===== src/rtl/id_ex_hazard_ctrl.sv =====
`default_nettype none
// ============================================================================
// Module   : id_ex_hazard_ctrl
// Purpose  : Hazard control that sits beside the ID/EX pipeline register.
//            It shadows the EX destination down through MEM and WB, produces
//            the EX-stage ALU operand forwarding selects, detects load-use
//            hazards (stall + bubble) and drives taken-branch flushes.
//            Saturating counters record stall cycles and branch flush events.
// Ports    :
//   clk, rst           clock / synchronous active-high reset
//   ReadRegister1/2    rs/rt of the instruction in ID
//   MemRead_EX         EX instruction is a load
//   RegWrite_EX        EX instruction writes a register
//   RegDest_EX         00 rt, 01 rd, 10 $31, 11 no destination
//   Instruction_EX     EX instruction word (rt/rd fields used)
//   ReadRegister1/2_EX rs/rt of the instruction in EX
//   BranchTaken_EX     branch in EX resolved taken
//   Stall_IF_ID        hold PC and IF/ID
//   Bubble_ID_EX       zero control into ID/EX at next edge
//   Flush_IF_ID        zero IF/ID at next edge
//   ForwardA/B_EX      00 regfile, 01 WB result, 10 MEM ALU result
//   WriteReg_MEM/WB    shadowed destination registers
//   StallCount         saturating load-use stall count
//   FlushCount         saturating taken-branch count
// Revision : 1.0 - initial release
// ============================================================================
module id_ex_hazard_ctrl #(
  parameter int FLUSH_CYCLES = 1,
  parameter int CNT_W        = 16
) (
  input  logic             clk,
  input  logic             rst,
  input  logic [4:0]       ReadRegister1,
  input  logic [4:0]       ReadRegister2,
  input  logic             MemRead_EX,
  input  logic             RegWrite_EX,
  input  logic [1:0]       RegDest_EX,
  input  logic [31:0]      Instruction_EX,
  input  logic [4:0]       ReadRegister1_EX,
  input  logic [4:0]       ReadRegister2_EX,
  input  logic             BranchTaken_EX,
  output logic             Stall_IF_ID,
  output logic             Bubble_ID_EX,
  output logic             Flush_IF_ID,
  output logic [1:0]       ForwardA_EX,
  output logic [1:0]       ForwardB_EX,
  output logic [4:0]       WriteReg_MEM,
  output logic [4:0]       WriteReg_WB,
  output logic [CNT_W-1:0] StallCount,
  output logic [CNT_W-1:0] FlushCount
);

  localparam logic [3:0] c_FCNT_INIT = 4'(FLUSH_CYCLES - 1);
  localparam logic       c_MULTI     = (FLUSH_CYCLES > 1);

  typedef enum logic [1:0] {
    S_RUN   = 2'd0,
    S_STALL = 2'd1,
    S_FLUSH = 2'd2
  } state_t;

  state_t     r_state;
  state_t     w_state_nxt;
  logic [3:0] r_fcnt;
  logic [3:0] w_fcnt_nxt;

  logic [4:0] w_dest_ex;
  logic       w_wr_ex;
  logic       w_load_use;
  logic       w_inc_stall;
  logic       w_inc_flush;

  logic [4:0] r_reg_mem;
  logic       r_rw_mem;
  logic       r_mr_mem;
  logic [4:0] r_reg_wb;
  logic       r_rw_wb;

  logic [CNT_W-1:0] r_stall_cnt;
  logic [CNT_W-1:0] r_flush_cnt;

  // Only the rt/rd fields of the EX instruction are relevant here.
  logic w_unused_inst;
  assign w_unused_inst = ^{Instruction_EX[31:21], Instruction_EX[10:0]};

  // Destination decode. "No destination" is carried as register 0 so that
  // the shadowed WriteReg never aliases a real register.
  always_comb begin
    w_dest_ex = 5'd0;
    case (RegDest_EX)
      2'b00:   w_dest_ex = Instruction_EX[20:16];
      2'b01:   w_dest_ex = Instruction_EX[15:11];
      2'b10:   w_dest_ex = 5'd31;
      default: w_dest_ex = 5'd0;
    endcase
  end

  assign w_wr_ex = RegWrite_EX && (w_dest_ex != 5'd0);

  // Shadow pipe: advances every edge; bubbles arrive through the EX inputs.
  always_ff @(posedge clk) begin
    if (rst) begin
      r_reg_mem <= 5'd0;
      r_rw_mem  <= 1'b0;
      r_mr_mem  <= 1'b0;
      r_reg_wb  <= 5'd0;
      r_rw_wb   <= 1'b0;
    end else begin
      r_reg_mem <= w_dest_ex;
      r_rw_mem  <= w_wr_ex;
      r_mr_mem  <= MemRead_EX;
      r_reg_wb  <= r_reg_mem;
      r_rw_wb   <= r_rw_mem;
    end
  end

  assign WriteReg_MEM = r_reg_mem;
  assign WriteReg_WB  = r_reg_wb;

  // Forwarding. MEM is the younger producer so it wins; a load sitting in
  // MEM has no data yet, but the load-use stall ensures it is in WB by then.
  always_comb begin
    ForwardA_EX = 2'b00;
    ForwardB_EX = 2'b00;
    if (r_rw_mem && (r_reg_mem != 5'd0) && (r_reg_mem == ReadRegister1_EX) && !r_mr_mem)
      ForwardA_EX = 2'b10;
    else if (r_rw_wb && (r_reg_wb != 5'd0) && (r_reg_wb == ReadRegister1_EX))
      ForwardA_EX = 2'b01;
    if (r_rw_mem && (r_reg_mem != 5'd0) && (r_reg_mem == ReadRegister2_EX) && !r_mr_mem)
      ForwardB_EX = 2'b10;
    else if (r_rw_wb && (r_reg_wb != 5'd0) && (r_reg_wb == ReadRegister2_EX))
      ForwardB_EX = 2'b01;
  end

  assign w_load_use = MemRead_EX && w_wr_ex &&
                      ((w_dest_ex == ReadRegister1) || (w_dest_ex == ReadRegister2));

  always_ff @(posedge clk) begin
    if (rst) begin
      r_state <= S_RUN;
      r_fcnt  <= 4'd0;
    end else begin
      r_state <= w_state_nxt;
      r_fcnt  <= w_fcnt_nxt;
    end
  end

  always_comb begin
    w_state_nxt  = r_state;
    w_fcnt_nxt   = r_fcnt;
    Stall_IF_ID  = 1'b0;
    Bubble_ID_EX = 1'b0;
    Flush_IF_ID  = 1'b0;
    w_inc_stall  = 1'b0;
    w_inc_flush  = 1'b0;
    case (r_state)
      S_RUN: begin
        // A taken branch discards the ID instruction, so its load-use
        // hazard is moot and no stall is charged.
        if (BranchTaken_EX) begin
          Flush_IF_ID  = 1'b1;
          Bubble_ID_EX = 1'b1;
          w_inc_flush  = 1'b1;
          if (c_MULTI) begin
            w_state_nxt = S_FLUSH;
            w_fcnt_nxt  = c_FCNT_INIT;
          end
        end else if (w_load_use) begin
          Stall_IF_ID  = 1'b1;
          Bubble_ID_EX = 1'b1;
          w_inc_stall  = 1'b1;
          w_state_nxt  = S_STALL;
        end
      end
      S_STALL: begin
        // Bubble now in EX and the load in MEM; one cycle clears the hazard.
        w_state_nxt = S_RUN;
      end
      S_FLUSH: begin
        Flush_IF_ID  = 1'b1;
        Bubble_ID_EX = 1'b1;
        w_fcnt_nxt   = r_fcnt - 4'd1;
        if (r_fcnt <= 4'd1) begin
          w_state_nxt = S_RUN;
          w_fcnt_nxt  = 4'd0;
        end
      end
      default: begin
        w_state_nxt = S_RUN;
        w_fcnt_nxt  = 4'd0;
      end
    endcase
  end

  always_ff @(posedge clk) begin
    if (rst) begin
      r_stall_cnt <= '0;
      r_flush_cnt <= '0;
    end else begin
      if (w_inc_stall && (r_stall_cnt != {CNT_W{1'b1}}))
        r_stall_cnt <= r_stall_cnt + CNT_W'(1);
      if (w_inc_flush && (r_flush_cnt != {CNT_W{1'b1}}))
        r_flush_cnt <= r_flush_cnt + CNT_W'(1);
    end
  end

  assign StallCount = r_stall_cnt;
  assign FlushCount = r_flush_cnt;

endmodule
`default_nettype wire

===== config.mk =====
export PLATFORM = ihp-sg13g2
export DESIGN_NAME = id_ex_hazard_ctrl
export DESIGN_NICKNAME = d
export VERILOG_FILES = /design/src/rtl/id_ex_hazard_ctrl.sv
export SDC_FILE = /design/constraint.sdc
export NUM_CORES = 1
export LEC_CHECK = 0
export BUFFER_PORTS_ARGS = -buffer_cell sg13g2_buf_2
export CAP_MARGIN = 20
export CORE_MARGIN = 25
export CORE_UTILIZATION = 52
export CTS_CLUSTER_DIAMETER = 60
export DETAILED_ROUTE_END_ITERATION = 8
export PLACE_DENSITY = 0.85
export SLEW_MARGIN = 40
export SYNTH_ARGS = -nofsm -noshare
export SYNTH_HDL_FRONTEND = slang
export SYNTH_SLANG_ARGS = --single-unit

===== constraint.sdc =====
create_clock -name clk -period 1.8 [get_ports clk]
set_input_delay 0.09 -clock clk [delete_from_list [all_inputs] [get_ports clk]]
set_output_delay 0.09 -clock clk [all_outputs]
set_load 0.02 [all_outputs]

===== ihp-sg13g2_excerpts/config.mk =====
# Some lines of ihp-sg13g2/config.mk
# The design's config.mk overrides what is set with ?=.
export DONT_USE_CELLS += \
sg13g2_lgcp_1 \
sg13g2_sighold \
sg13g2_slgcp_1 \
sg13g2_dfrbp_2
export MIN_ROUTING_LAYER    ?= Metal2
export MAX_ROUTING_LAYER    ?= Metal5

===== ihp-sg13g2_excerpts/tech.lef =====
# Some lines of ihp-sg13g2/lef/sg13g2_tech.lef
LAYER Metal2
  TYPE ROUTING ;
  DIRECTION VERTICAL ;
  PITCH 0.48 ;
  WIDTH 0.20 ;
END Metal2
LAYER Metal3
  TYPE ROUTING ;
  DIRECTION HORIZONTAL ;
  PITCH 0.42 ;
  WIDTH 0.20 ;
END Metal3
LAYER Metal4
  TYPE ROUTING ;
  DIRECTION VERTICAL ;
  PITCH 0.48 ;
  WIDTH 0.20 ;
END Metal4
LAYER Metal5
  TYPE ROUTING ;
  DIRECTION HORIZONTAL ;
  PITCH 0.42 ;
  WIDTH 0.20 ;
END Metal5
# Some lines of ihp-sg13g2/lef/sg13g2_stdcell.lef
SITE CoreSite
  CLASS CORE ;
  SIZE 0.48 BY 3.78 ;
END CoreSite

===== ihp-sg13g2_excerpts/setRC.tcl =====
# Some lines of ihp-sg13g2/setRC.tcl
# Resistance in kohm and capacitance in pF, per um of wire. Final timing uses extracted values instead.
set_layer_rc -layer Metal2 -resistance 2.53519E-03 -capacitance 1.69121E-04
set_layer_rc -layer Metal3 -resistance 1.54329E-03 -capacitance 1.82832E-04
set_layer_rc -layer Metal4 -resistance 6.31424E-04 -capacitance 1.66454E-04
set_layer_rc -layer Metal5 -resistance 6.84051E-04 -capacitance 8.57431E-05
set_wire_rc -signal -resistance 2.07259E-03 -capacitance 1.73072E-04
set_wire_rc -clock -resistance 2.48603E-03 -capacitance 1.44812E-04

===== ihp-sg13g2_excerpts/cells.lib =====
/* An excerpt, not the whole library; the values are those that the flow read. Cells: for some kinds
   of gate, the type with the most instances after synthesis of the first run. It also covers part
   of the worst setup path after synthesis of the first run. Some of that path's arcs have their
   delay table, with only the index points near the path's slews and loads. Where several tables fit
   an arc's edges, the slowest sets its delay; tables that set no delay on this path are left out.
   Other cells, attributes and tables are omitted. */
/* ihp-sg13g2/lib/sg13g2_stdcell_typ_1p20V_25C.lib */
library (sg13g2_stdcell_typ_1p20V_25C) {
  delay_model : table_lookup;
  capacitive_load_unit (1,pf);
  leakage_power_unit : "1pW";
  time_unit : "1ns";
  voltage_unit : "1V";
  input_threshold_pct_fall : 50;
  input_threshold_pct_rise : 50;
  nom_temperature : 25;
  nom_voltage : 1.2;
  output_threshold_pct_fall : 50;
  output_threshold_pct_rise : 50;
  slew_lower_threshold_pct_fall : 20;
  slew_lower_threshold_pct_rise : 20;
  slew_upper_threshold_pct_fall : 80;
  slew_upper_threshold_pct_rise : 80;
  operating_conditions (sg13g2_stdcell_typ_1p20V_25C) {
    process : 1;
    temperature : 25;
    voltage : 1.2;
  }
  lu_table_template (TIMING_DELAY_7x7ds1) {
    variable_1 : input_net_transition;
    variable_2 : total_output_net_capacitance;
  }
  cell (sg13g2_dfrbpq_1) {
    area : 48.9888;
    cell_leakage_power : 510.516;
    pin (Q) {
      direction : "output";
      function : "IQ";
      timing () {
        related_pin : "CLK";
        timing_sense : non_unate;
        timing_type : rising_edge;
        cell_rise (TIMING_DELAY_7x7ds1) {
          index_1 ("0.0186, 0.0966");
          index_2 ("0.0234, 0.039, 0.0648");
          values ( \
            "0.221556, 0.264872, 0.336742", \
            "0.259702, 0.303134, 0.374646" \
          );
        }
      }
    }
    pin (CLK) {
      direction : "input";
      capacitance : 0.00276968;
    }
    pin (D) {
      direction : "input";
      capacitance : 0.00141962;
    }
    pin (RESET_B) {
      direction : "input";
      capacitance : 0.00508666;
    }
    ff (IQ,IQN) {
      clear : "RESET_B'";
      clocked_on : "CLK";
      next_state : "D";
    }
  }
  cell (sg13g2_inv_1) {
    area : 5.4432;
    cell_leakage_power : 63.0032;
    pin (Y) {
      direction : "output";
      function : "!(A)";
      timing () {
        related_pin : "A";
        timing_sense : negative_unate;
        timing_type : combinational;
        cell_rise (TIMING_DELAY_7x7ds1) {
          index_1 ("0.0966, 0.174, 0.3294");
          index_2 ("0.001, 0.0234");
          values ( \
            "0.0398334, 0.127379", \
            "0.0494593, 0.16103", \
            "0.06145, 0.213087" \
          );
        }
      }
    }
    pin (A) {
      direction : "input";
      capacitance : 0.00286745;
    }
  }
  cell (sg13g2_mux2_1) {
    area : 18.144;
    pin (X) {
      direction : "output";
      function : "(!S*A0)+(S*A1)";
      timing () {
        related_pin : "S";
        timing_sense : negative_unate;
        timing_type : combinational;
        when : "(A0 * !A1)";
        cell_fall (TIMING_DELAY_7x7ds1) {
          index_1 ("0.0966, 0.174, 0.3294");
          index_2 ("0.001, 0.0234");
          values ( \
            "0.171992, 0.237997", \
            "0.193266, 0.259153", \
            "0.223782, 0.289763" \
          );
        }
      }
    }
    pin (A0) {
      direction : "input";
      capacitance : 0.00278055;
    }
    pin (A1) {
      direction : "input";
      capacitance : 0.00288461;
    }
    pin (S) {
      direction : "input";
      capacitance : 0.00505031;
    }
  }
  cell (sg13g2_nand2_1) {
    area : 7.2576;
    pin (Y) {
      direction : "output";
      function : "!(A*B)";
      timing () {
        related_pin : "A";
        timing_sense : negative_unate;
        timing_type : combinational;
        cell_fall (TIMING_DELAY_7x7ds1) {
          index_1 ("0.0186, 0.0966");
          index_2 ("0.001, 0.0234");
          values ( \
            "0.0301493, 0.124142", \
            "0.0529312, 0.165599" \
          );
        }
      }
    }
    pin (A) {
      direction : "input";
      capacitance : 0.00288593;
    }
    pin (B) {
      direction : "input";
      capacitance : 0.00297812;
    }
  }
  cell (sg13g2_nand3_1) {
    area : 9.072;
    cell_leakage_power : 87.1848;
    pin (Y) {
      direction : "output";
      function : "!(A*B*C)";
    }
    pin (A) {
      direction : "input";
      capacitance : 0.00287977;
    }
    pin (B) {
      direction : "input";
      capacitance : 0.00300949;
    }
    pin (C) {
      direction : "input";
      capacitance : 0.00297917;
    }
  }
  cell (sg13g2_nor2_1) {
    area : 7.2576;
    cell_leakage_power : 82.9235;
    pin (Y) {
      direction : "output";
      function : "!(A+B)";
    }
    pin (A) {
      direction : "input";
      capacitance : 0.00304068;
    }
    pin (B) {
      direction : "input";
      capacitance : 0.00291906;
    }
  }
  cell (sg13g2_nor3_1) {
    area : 9.072;
    pin (Y) {
      direction : "output";
      function : "!(A+B+C)";
      timing () {
        related_pin : "B";
        timing_sense : negative_unate;
        timing_type : combinational;
        cell_rise (TIMING_DELAY_7x7ds1) {
          index_1 ("0.0966, 0.174, 0.3294");
          index_2 ("0.001, 0.0234");
          values ( \
            "0.0964829, 0.298894", \
            "0.112423, 0.325133", \
            "0.133441, 0.375226" \
          );
        }
      }
    }
    pin (A) {
      direction : "input";
      capacitance : 0.00301098;
    }
    pin (B) {
      direction : "input";
      capacitance : 0.00302226;
    }
    pin (C) {
      direction : "input";
      capacitance : 0.00289876;
    }
  }
  cell (sg13g2_nor4_1) {
    area : 10.8864;
    pin (Y) {
      direction : "output";
      function : "!(A+B+C+D)";
      timing () {
        related_pin : "D";
        timing_sense : negative_unate;
        timing_type : combinational;
        cell_rise (TIMING_DELAY_7x7ds1) {
          index_1 ("0.0966, 0.174");
          index_2 ("0.001, 0.0234");
          values ( \
            "0.0957404, 0.36616", \
            "0.114737, 0.393262" \
          );
        }
      }
    }
    pin (A) {
      direction : "input";
      capacitance : 0.00298675;
    }
    pin (B) {
      direction : "input";
      capacitance : 0.003003;
    }
    pin (C) {
      direction : "input";
      capacitance : 0.00297233;
    }
    pin (D) {
      direction : "input";
      capacitance : 0.00283259;
    }
  }
  cell (sg13g2_xor2_1) {
    area : 14.5152;
    cell_leakage_power : 184.817;
    pin (X) {
      direction : "output";
      function : "(A^B)";
    }
    pin (A) {
      direction : "input";
      capacitance : 0.00574527;
    }
    pin (B) {
      direction : "input";
      capacitance : 0.00513561;
    }
  }
}

# The excerpt's cells in the synthesized netlist of the first run
[synth_cells_by_type]
columns = ["lib_cell", "count", "total_area_um2"]
rows = [
  ["dfrbpq_1", 46, 2253.5],
  ["nor2_1", 33, 239.5],
  ["xor2_1", 30, 435.5],
  ["nand3_1", 17, 154.2],
  ["nor4_1", 16, 174.2],
  ["inv_1", 14, 76.2],
  ["mux2_1", 13, 235.9],
  ["nor3_1", 13, 117.9],
  ["nand2_1", 12, 87.1],
  ["types not in the excerpt (24)", 107, 1229.9],
  ["all cells", 301, 5003.9],
]

# Slew, load and delay along the worst setup path after synthesis of the first run
# OpenSTA, ideal clock, no wires.
[synth_path_start]
path_type = "reg-to-reg"
launch_clock_arrival_ns = 0.0000
[synth_path_arcs]
columns = ["lib_cell", "pins", "edge_in_out", "input_transition_ns", "fanout", "load_pF", "arc_delay_ns", "t_out_ns"]
rows = [
  ["dfrbpq_1", "CLK->Q", "rise->rise", 0.0000, 5, 0.0315, 0.2350, 0.2350],
  ["nand3_1", "B->Y", "rise->fall", 0.1356, 5, 0.0139, 0.1751, 0.4101],
  ["nor3_1", "B->Y", "fall->rise", 0.1502, 3, 0.0091, 0.1834, 0.5935],
  ["nand3_1", "C->Y", "rise->fall", 0.1618, 2, 0.0087, 0.1481, 0.7417],
  ["inv_1", "A->Y", "fall->rise", 0.1111, 4, 0.0121, 0.0874, 0.8291],
  ["nand2_1", "A->Y", "rise->fall", 0.0723, 5, 0.0194, 0.1335, 0.9626],
  ["nor4_1", "D->Y", "fall->rise", 0.1238, 1, 0.0051, 0.1524, 1.1149],
  ["mux2_1", "S->X", "rise->fall", 0.1577, 1, 0.0014, 0.1901, 1.3050],
]
[synth_path_end]
t_arrival_ns = 1.3050
required_time_ns = 1.6782
setup_slack_ns = 0.3732

==> out/metrics.yaml, run 1 <==
status:
  status: "finished clean"
global_routing:
  overflow: 0
  grt-busiest-layer: "Metal2"
  grt_pass1_vias: 2422
  antenna_found_initial: 0
  grtUsagemetal4: 0
  use_metal3: 0.0973
  grt_max_degree: 9
  track_usage: 0.0649
  grt_pass1_wl_um: 16000
  grt.metal2_usage: 0.171
timing:
  finalCritPeriodShare: 0.908
  setup_violations: 0
  tns_ns: 0
  finClkSkew_ns: 0.00383
  drv_slew: 0
  final.min_clock_period_ns: 1.63
  worstMarginPinSlew_ns: 0.437
  fmax_ghz: 0.612
  hold_violations: 0
  fanout_violations: 0
  rsz0062_at_grt: "no"
  relSlewSlack: 0.826
detailed_routing:
  ant_nets: 0
  drt_iter0_markers: 152
  dr.pass1.iters: 4
  vias_per_cell: 5.33
  drc: 0
  wl_per_cell_um: 22.8
  totalWireLength_um: 10100
  via_count: 2373
die:
  tapcell.inserted: 0
  initial_core_util: 0.543
  die-area_um2: 21900
  io_pins: 108
  die_w_um: 148
  core_area_um2: 9210
  placementRows: 25
  die_h_um: 148
yosys:
  synth_top_cells_by_count: "46 x dfrbpq_1, 33 x nor2_1, 30 x xor2_1"
  synth-seq-cells: 46
  synth_cell_types: 33
  synth_area_leaders: "dfrbpq_1 45%, xor2_1 8.7%, nor2_1 4.8%"
  syn_inst: 301
  yosysMostFrequentCell: "dfrbpq_1"
  syn_area_um2: 5000
  avgSynthCellArea_um2: 16.6
  synthFlopType: "dfrbpq_1"
  yosys_warnings: 1
  synth_largest_area_cell: "dfrbpq_1"
  ys_seq_area_frac: 0.450
  synth_top_cell_area_share: 0.450
clock_tree:
  cts_tree: "built"
  clkTransAtPathRegs_ns: 0.04
  clockBufferDepth: 2
  cts_buffers: 9
  post_cts.repair.setup_buffers: 0
  htreeDepth: 3
  cts_hold_buffers: 0
  cts-root-buf: "buf_4"
  clock-sinks: 46
  cts.repair.resized: 0
  clock_latency_ns: 0.23
power:
  vdd_drop_max_mv: 4.17
  power.density_nw_per_um2: 325
  p_leak_uw: 0.215
setup_path:
  max_stage_delay_ns: 0.21
  worst_ep_required_time_ns: 1.71
  worst_r2r_path_depth: 7
  rr_endpoint: "StallCount[12]"
  end_kind: "primary output"
  crit_fanout: 8
  path_cells: "buf_2, or2_2, or4_1, a221oi_1, nor4_1, a22oi_1, buf_1, buf_1, nand2_1, buf_2"
  cp_slowest_cell: "a221oi_1"
  rrSetupSlack_ns: 0.19
  cp_num_buf_inv: 4
  crit_path_start_kind: "input port"
  critPathTopFamily: "buffers and inverters"
  crit_type: "in -> out"
  arrival_ns: 1.54
  r2r_start: "StallCount[0]"
hold_path:
  hold_path.class: "in -> reg"
  hold_depth: 3
  hp-start: "RegWrite_EX"
  worstHoldEndpoint: "r_rw_mem"
cells_and_area:
  drive_above_1_share: 0.231
  n_antenna_cell: 0
  nets: 504
  syn2layout_area_growth_pct: 23.5
  final_cell_area_um2: 6180
placed_design:
  placed_cell_area_um2: 6040
  portBuffers: 85
  dp_hpwl_um: 8530
  gp_congestion: 0.581
flow_run:
  max_cap_viol_count: 0
[logic make-up (layout without fill, tap and decap cells)]
group                     Yosys count  count (layout)  share of synthesized area
xor gates and xnor gates           42              42                      0.122
and+or+nand+nor                   153             153                      0.290
muxes                              13              13                     0.0471
buffers and inverters              26             125                     0.0493
DFF                                46              46                      0.450
other                               1              46                    0.00145
AOI/OAI and AO/OA                  20              20                     0.0398
[metal layers]
layer	wire length, um	vias up
Metal3	4270	44
Metal5	0	-
Metal2	5630	1024
Metal4	232	0
Metal1	-	1305
[stage by stage]
| stage | instances | power, uW | utilization | hold slack (ns) | setup slack (ns) |
|---|---|---|---|---|---|
| finish | 445 | 2010 | 0.671 | 0.0218 | 0.166 |
| global route | 445 | 2090 | 0.671 | 0.00589 | 0.0185 |
| CTS | 445 | 2020 | 0.671 | 0.0121 | 0.163 |
| detailed placement | 434 | 1620 | 0.656 | 0.254 | 0.142 |
| global placement | 434 | 1620 | 0.656 | 0.251 | 0.171 |
| floorplan | 346 | 1550 | - | 0.178 | 0.373 |
[where the power goes]
group,switching [uW],internal (uW)
logic,102,85.4
clock network,217,187
registers,15.8,1400
[flip-flops by register name (all words and copies together), names as in the netlist]
register,cells
r_rw_mem,1
r_state,1
FlushCount,16
r_rw_wb,1
r_mr_mem,1
WriteReg_MEM,5
StallCount,16
WriteReg_WB,5
[cell type report]
class	instances	area, um^2
fill	470	3030
clock buffer	9	131
multi-input combinational	228	2500
clock inverter	2	10.9
inverter	14	76.2
timing repair buffer	100	880
tie	46	334
sequential	46	2250
[worst max-delay path by stage]
stage | from | endpoint | slack, ns | depth (start not counted)
floorplan | StallCount[1] | StallCount[10] | 0.37 | 7
global placement | RegDest_EX[1] | StallCount[2] | 0.17 | 9
detailed placement | RegDest_EX[1] | StallCount[5] | 0.14 | 10
CTS | RegDest_EX[1] | Bubble_ID_EX | 0.16 | 10
global route | StallCount[0] | StallCount[12] | 0.02 | 7
finish | RegDest_EX[1] | Bubble_ID_EX | 0.17 | 10
[worst register-to-register path: cells and delay by family (launching register included)]
| kind | cells | stage delay (ns) |
|---|---|---|
| DFF | 1 | 0.23 |
| buffers and inverters | 1 | 0.10 |
| muxes | 1 | 0.20 |
| and+or+nand+nor | 5 | 0.97 |
[cell usage in the layout, fill, tap and decap left out, types with 15 or more instances in the layout]
cell type	n
buf_2	85
inv_1	16
xor2_1	30
nor2b_1	26
tiehi	46
dfrbpq_1	46
nor4_1	16
nor2_1	33
buf_1	15
nand3_1	17
No activity file was read; power rests on OpenSTA's default activity.
==> run 2: changes to the inputs <==
--- a/config.mk
+++ b/config.mk
@@ -12,6 +12,7 @@
 export CTS_CLUSTER_DIAMETER = 60
 export DETAILED_ROUTE_END_ITERATION = 8
 export PLACE_DENSITY = 0.85
+export SETUP_SLACK_MARGIN = 0.3
 export SLEW_MARGIN = 40
 export SYNTH_ARGS = -nofsm -noshare
 export SYNTH_HDL_FRONTEND = slang
==> run 2 against run 1 <==
Effect of this change:
- die area did not move
- core utilization up 1.5 points
- via count is 2.5% higher
- critical path type unchanged
- critical endpoint unchanged
- clock skew about the same
- combinational power increased by 4%
==> out/metrics.yaml, run 2 (synthesis gave the netlist of run 1 again) <==
detailed_routing:
  totalWireLength_um: 10400  # +2.4%
  via_count: 2433  # +2.5%
  wl_per_cell_um: 22.9  # +0.80%
  drt_iter0_markers: 157  # +3.3%
  vias_per_cell: 5.38  # +0.94%
  ant_nets: 0  # unchanged
  drc: 0  # unchanged
  dr.pass1.iters: 4  # unchanged
setup_path:
  crit_path_start_kind: "input port"
  end_kind: "primary output"
  cp_num_buf_inv: 5  # +1
  worst_r2r_path_depth: 8  # +1
  crit_type: "in -> out"
  max_stage_delay_ns: 0.17  # -0.04 ns
  path_cells: "buf_2, or2_2, or4_1, a221oi_1, buf_2, nor4_2, a22oi_1, buf_4, buf_1, nand2_1, buf_2"
  critPathTopFamily: "buffers and inverters"
  rrSetupSlack_ns: 0.37  # +0.18 ns
  crit_fanout: 7  # -1
  rr_endpoint: "StallCount[2]"
  crit_top_cell: "buf_2"
  worst_ep_required_time_ns: 1.71  # about the same
  arrival_ns: 1.37  # -0.17 ns
  cp_slowest_cell: "or4_1"
  r2r_start: "r_state[0]"
timing:
  worstMarginPinSlew_ns: 0.438  # +0.00165 ns
  final.min_clock_period_ns: 1.46  # -0.176 ns
  hold_violations: 0  # unchanged
  fmax_ghz: 0.686  # +12%
  tns_ns: 0  # unchanged
  fanout_violations: 0  # unchanged
  finalWorstSetupSlack_ns: 0.342  # +0.176 ns
  finClkSkew_ns: 0.00405  # +0.000217 ns
  setup_violations: 0  # unchanged
  drv_slew: 0  # unchanged
  relSlewSlack: 0.825  # about the same
  rsz0062_at_grt: "yes"
  finalCritPeriodShare: 0.810  # -0.0976
clock_tree:
  clkTransAtPathRegs_ns: 0.04  # about the same
  clock_latency_ns: 0.23  # about the same
  cts_tree: "built"
  cts-root-buf: "buf_4"
  clock-sinks: 46  # unchanged
  cts_buffers: 9  # unchanged
  htreeDepth: 3  # unchanged
  clockBufferDepth: 2  # unchanged
hold_path:
  hp-start: "MemRead_EX"
  hold_depth: 2  # -1
  worstHoldEndpoint: "r_mr_mem"
  hold_path.class: "in -> reg"
die:
  core_area_um2: 9210  # unchanged
  die_h_um: 148  # unchanged
  initial_core_util: 0.543  # unchanged
  io_pins: 108  # unchanged
  die_w_um: 148  # unchanged
  tapcell.inserted: 0  # unchanged
  placementRows: 25  # unchanged
  die-area_um2: 21900  # unchanged
global_routing:
  grt_max_degree: 9  # unchanged
  grt_pass1_vias: 2431  # +0.37%
  grt_pass1_wl_um: 16100  # +0.59%
  overflow: 0  # unchanged
  antenna_found_initial: 0  # unchanged
  track_usage: 0.0652  # +0.000367
power:
  p_comb_frac: 0.097  # +0.004
  vdd_drop_max_mv: 4.17  # -0.11%
  p_sw_uw: 339  # +1.1%
  p_clk_frac: 0.200  # about the same
  p_leak_uw: 0.209  # -2.8%
  swShare: 0.168  # +0.00125
  power.density_nw_per_um2: 319  # -1.8%
  power.internal_uw: 1680  # +0.23%
  total_power_uw: 2020  # +0.38%
  p_seq_frac: 0.703  # -0.002
placed_design:
  portBuffers: 85  # unchanged
  placed_cell_area_um2: 6040  # unchanged
  gp_congestion: 0.581  # unchanged
  dp_hpwl_um: 8530  # unchanged
  dp_slack_ns: 0.142  # unchanged
  dp_cells: 434  # unchanged
cells_and_area:
  final_cell_area_um2: 6320  # +2.2%
  final_cell_mix: "88 x buf_2, 46 x dfrbpq_1, 46 x tiehi, 33 x nor2_1, 30 x xor2_1"
  syn2layout_area_growth_pct: 26.3
  n_antenna_cell: 0  # unchanged
  drive_above_1_share: 0.254  # +0.0230
  post_layout_nonfiller_instances: 452  # +1.6%
  final_common_cell: "buf_2"
  nets: 511  # +1.4%
status:
  status: "finished clean"
flow_run:
  max_cap_viol_count: 0  # unchanged
==> run 2: changes by cell type in the layout (fill, tap and decap cells not counted), sizes merged <==
| cell | before | now |
|---|---|---|
| buf | 109 | 116 |
==> run 2: how the worst max path moves through the flow <==
| stage | depth (start not counted) | startpoint | slack [ns] | end |
|---|---|---|---|---|
| floorplan | 7 | StallCount[1] | 0.37 | StallCount[10] |
| finish | 11 | RegDest_EX[1] | 0.34 | Bubble_ID_EX |
| global route | 10 | RegDest_EX[1] | 0.25 | StallCount[8] |
| CTS | 10 | RegDest_EX[1] | 0.28 | Bubble_ID_EX |
| detailed placement | 10 | RegDest_EX[1] | 0.14 | StallCount[5] |
| global placement | 9 | RegDest_EX[1] | 0.17 | StallCount[2] |
==> run 2: timing repair <==
item                                    in CTS  in global routing
setup buffers                                2                  5
pin swaps                                    2                  4
endpoints found under the setup margin       7                  7
hold endpoints to repair                     0                  0
resized for setup                            2                  8
hold buffers                                 0                  0
==> run 2: cell type report <==
class | count | area (um^2)
sequential | 46 | 2250
clock buffer | 9 | 131
multi-input combinational | 228 | 2560
clock inverter | 2 | 10.9
inverter | 14 | 76.2
fill | 457 | 2890
tie | 46 | 334
timing repair buffer | 107 | 951
==> run 2: routing by layer <==
| layer | vias to the layer above | GRT usage | part of all wire | routed length, um |
|---|---|---|---|---|
| Metal1 | 1322 | - | - | - |
| Metal2 | 1066 | 0.172 | 0.55 | 5690 |
| Metal3 | 45 | 0.0975 | 0.42 | 4370 |
| Metal4 | 0 | 0 | 0.030 | 309 |
| Metal5 | - | 0 | 0 | 0 |
==> run 2: power by group through the flow <==
stage / Clock (uW) / Combinational [uW] / Sequential, uW
finish: 404 / 196 / 1420
global route: 465 / 217 / 1420
CTS: 418 / 187 / 1420
detailed placement: 0 / 186 / 1440
global placement: 0 / 181 / 1430
floorplan: 0 / 111 / 1440
==> run 2: through the flow <==
stage / hold WS (ns) / util
floorplan: 0.178 / -
global placement: 0.251 / 0.656
detailed placement: 0.254 / 0.656
CTS: 0.0121 / 0.674
global route: 0.00567 / 0.686
finish: 0.0237 / 0.686
==> run 2: worst register-to-register path: cells and delay by family (launching register included) <==
family          cells  stage delay [ns]
compound gates      1             0.13
buf+inv             3             0.34
flops               1             0.19
mux                 1             0.20
simple gates        3             0.46
==> run 3: changes to the inputs <==
--- a/config.mk
+++ b/config.mk
@@ -8,10 +8,10 @@
 export BUFFER_PORTS_ARGS = -buffer_cell sg13g2_buf_2
 export CAP_MARGIN = 20
 export CORE_MARGIN = 25
-export CORE_UTILIZATION = 52
+export CORE_UTILIZATION = 47
 export CTS_CLUSTER_DIAMETER = 60
 export DETAILED_ROUTE_END_ITERATION = 8
-export PLACE_DENSITY = 0.85
+export PLACE_DENSITY = 0.81
 export SETUP_SLACK_MARGIN = 0.3
 export SLEW_MARGIN = 40
 export SYNTH_ARGS = -nofsm -noshare
==> constraint.sdc (replaced) <==
create_clock -name clk -period 1.3 [get_ports clk]
set_input_delay 0.065 -clock clk [delete_from_list [all_inputs] [get_ports clk]]
set_output_delay 0.065 -clock clk [all_outputs]
set_load 0.02 [all_outputs]
==> run 3 against run 2 <==
Effect of this change:
- the run now ends with setup timing unresolved
- combinational power is 81% higher
- via count is 16% higher
- cell area is 18% higher
- hold slack better by 0.062 ns
- critical path type is now reg -> reg
==> out/metrics.yaml, run 3 (synthesis gave the netlist of run 1 again) <==
setup_path:
  worstSetupEndpoint: "StallCount[11]"
  crit_type: "reg -> reg"
  arrival_ns: 1.43  # +0.06 ns
  r2r_start: "r_state[0]"
  rr_endpoint: "StallCount[11]"
  rrSetupSlack_ns: -0.01  # -0.38 ns
  end_kind: "flip-flop"
  worst_r2r_path_depth: 8  # unchanged
  crit_path_start_kind: "flip-flop"
  crit_fanout: 5  # -2
  worst_ep_required_time_ns: 1.42  # -0.29 ns
  crit_start: "r_state[0]"
detailed_routing:
  totalWireLength_um: 12700  # +22%
  wl_per_cell_um: 23.4  # +1.8%
  ant_nets: 0  # unchanged
  via_count: 2823  # +16%
  vias_per_cell: 5.21  # -3.2%
  drt_iter0_markers: 200  # +27%
  top_layer_used: "Metal4"
  dr.pass1.iters: 4  # unchanged
  wl_metal2_um: 7590  # +33%
  drc: 0  # unchanged
  wl_metal4_um: 457  # +48%
  wl_metal3_um: 4610  # +5.5%
timing:
  hold_violations: 0  # unchanged
  rsz0062_at_grt: "yes"
  relSlewSlack: 0.912  # +0.0874
  drv_slew: 0  # unchanged
  setup_violations: 4  # +4
  finalWorstSetupSlack_ns: -0.0113  # -0.353 ns
  fanout_violations: 0  # unchanged
  tns_ns: -0.0217  # -0.0217 ns
  finalCritPeriodShare: 1.01
  finClkSkew_ns: 0.00600  # +0.00196 ns
  fmax_ghz: 0.763
  final.min_clock_period_ns: 1.31
  worstMarginPinSlew_ns: 0.219  # -0.219 ns
power:
  p_seq_frac: 0.669  # -0.034
  p_clk_frac: 0.210  # +0.010
  vdd_drop_max_mv: 4.15  # -0.32%
  p_leak_uw: 0.216  # +3.2%
  swShare: 0.176  # +0.00749
  power.density_nw_per_um2: 395  # +24%
  p_comb_frac: 0.120  # +0.023
  power.internal_uw: 2420  # +44%
  p_sw_uw: 516  # +52%
cells_and_area:
  final_core_utilization: 0.738  # +0.0518
  syn2layout_area_growth_pct: 48.9
  final_cell_mix: "98 x buf_2, 86 x buf_1, 46 x tiehi, 30 x dfrbpq_2, 30 x xor2_1"
  final_common_cell: "buf_2"
  n_antenna_cell: 0  # unchanged
  nets: 596  # +17%
  multi_input_area_um2: 2790  # +9.0%
  drive_above_1_share: 0.369  # +0.115
  nFillCells: 455  # -0.44%
  post_layout_nonfiller_instances: 542  # +20%
  ff_latch_area_um2: 2310  # +2.4%
die:
  die_h_um: 153  # +3.4%
  die_w_um: 153  # +3.4%
  tapcell.inserted: 0  # unchanged
  die-area_um2: 23500  # +7.0%
  initial_core_util: 0.496  # -0.0478
  core_area_um2: 10100  # +9.6%
  placementRows: 26  # +4.0%
  io_pins: 108  # unchanged
global_routing:
  antenna_found_initial: 0  # unchanged
  track_usage: 0.0721  # +0.00685
  grt_pass1_wl_um: 19300  # +20%
  overflow: 0  # unchanged
  grt_pass1_vias: 2826  # +16%
  grt_max_degree: 9  # unchanged
placed_design:
  gp_congestion: 0.534  # -8.0%
  dp_hpwl_um: 9170  # +7.4%
  portBuffers: 85  # unchanged
  dp_slack_ns: -0.225  # -0.366 ns
  dp_cells: 462  # +6.5%
status:
  violations: "setup timing"
  status: "complete, but fails checks"
clock_tree:
  clock-sinks: 46  # unchanged
  clkTransAtPathRegs_ns: 0.05  # about the same
  cts_tree: "built"
  clockBufferDepth: 2  # unchanged
  htreeDepth: 3  # unchanged
  cts_buffers: 9  # unchanged
  cts-root-buf: "buf_4"
  clock_latency_ns: 0.23  # about the same
hold_path:
  hold_path.class: "in -> reg"
  hold_depth: 3  # +1
flow_run:
  max_cap_viol_count: 0  # unchanged
## run 3: worst max-delay path: stages, from the launching register on
cell and delay (ns):
dfrbpq_2 0.19, nand3b_1 0.12, buf_2 0.11, nor4_2 0.14, a22oi_1 0.12, buf_2 0.12
buf_8 0.09, nor4_2 0.13, mux2_1 0.18
## run 3: metrics by stage
stage / instance area [um^2] / hold slack, ns / total power [uW]
final: 7450 / 0.0853 / 2940
after global routing: 7450 / 0.0750 / 3050
after CTS: 7240 / 0.0796 / 2930
after detailed placement: 6420 / 0.229 / 2280
after global placement: 6420 / 0.225 / 2270
after floorplan: 5500 / 0.153 / 2160
## run 3: worst min path at each step
stage                            from              to  slack (ns)
after detailed placement   MemRead_EX        r_mr_mem        0.23
after floorplan           RegWrite_EX        r_rw_mem        0.15
after global routing              rst  StallCount[14]        0.07
after global placement    RegWrite_EX        r_rw_mem        0.22
final                             rst  StallCount[14]        0.09
after CTS                         rst  StallCount[14]        0.08
## run 3: layout make-up
cell class / instances / share of cell area
Multi-Input combinational cell: 228 / 0.375
Sequential cell: 46 / 0.310
Timing Repair Buffer: 192 / 0.236
Tie cell: 46 / 0.0448
Clock buffer: 14 / 0.0224
Inverter: 14 / 0.0105
Clock inverter: 2 / 0.00146
## run 3: layer usage
metal | vias up | track usage
Metal1 | 1491 | -
Metal2 | 1249 | 0.207
Metal3 | 83 | 0.0930
Metal4 | 0 | 0.00192
Metal5 | - | 0
## run 3: timing repair
| action | CTS | global route |
|---|---|---|
| resized for setup | 46 | 19 |
| pin swaps | 40 | 29 |
| setup buffers | 46 | 16 |
| hold endpoints to repair | 2 | 0 |
| hold buffers | 2 | 0 |
| endpoints found under the setup margin | 39 | 40 |
| gates cloned | 0 | 0 |
## run 3: power by group through the flow
| stage | Sequential [uW] | Clock (uW) | Combinational [uW] |
|---|---|---|---|
| global placement | 1990 | 0 | 278 |
| detailed placement | 1990 | 0 | 288 |
| finish | 1970 | 618 | 354 |
| CTS | 1960 | 639 | 329 |
| global route | 1970 | 702 | 387 |
| floorplan | 2000 | 0 | 160 |
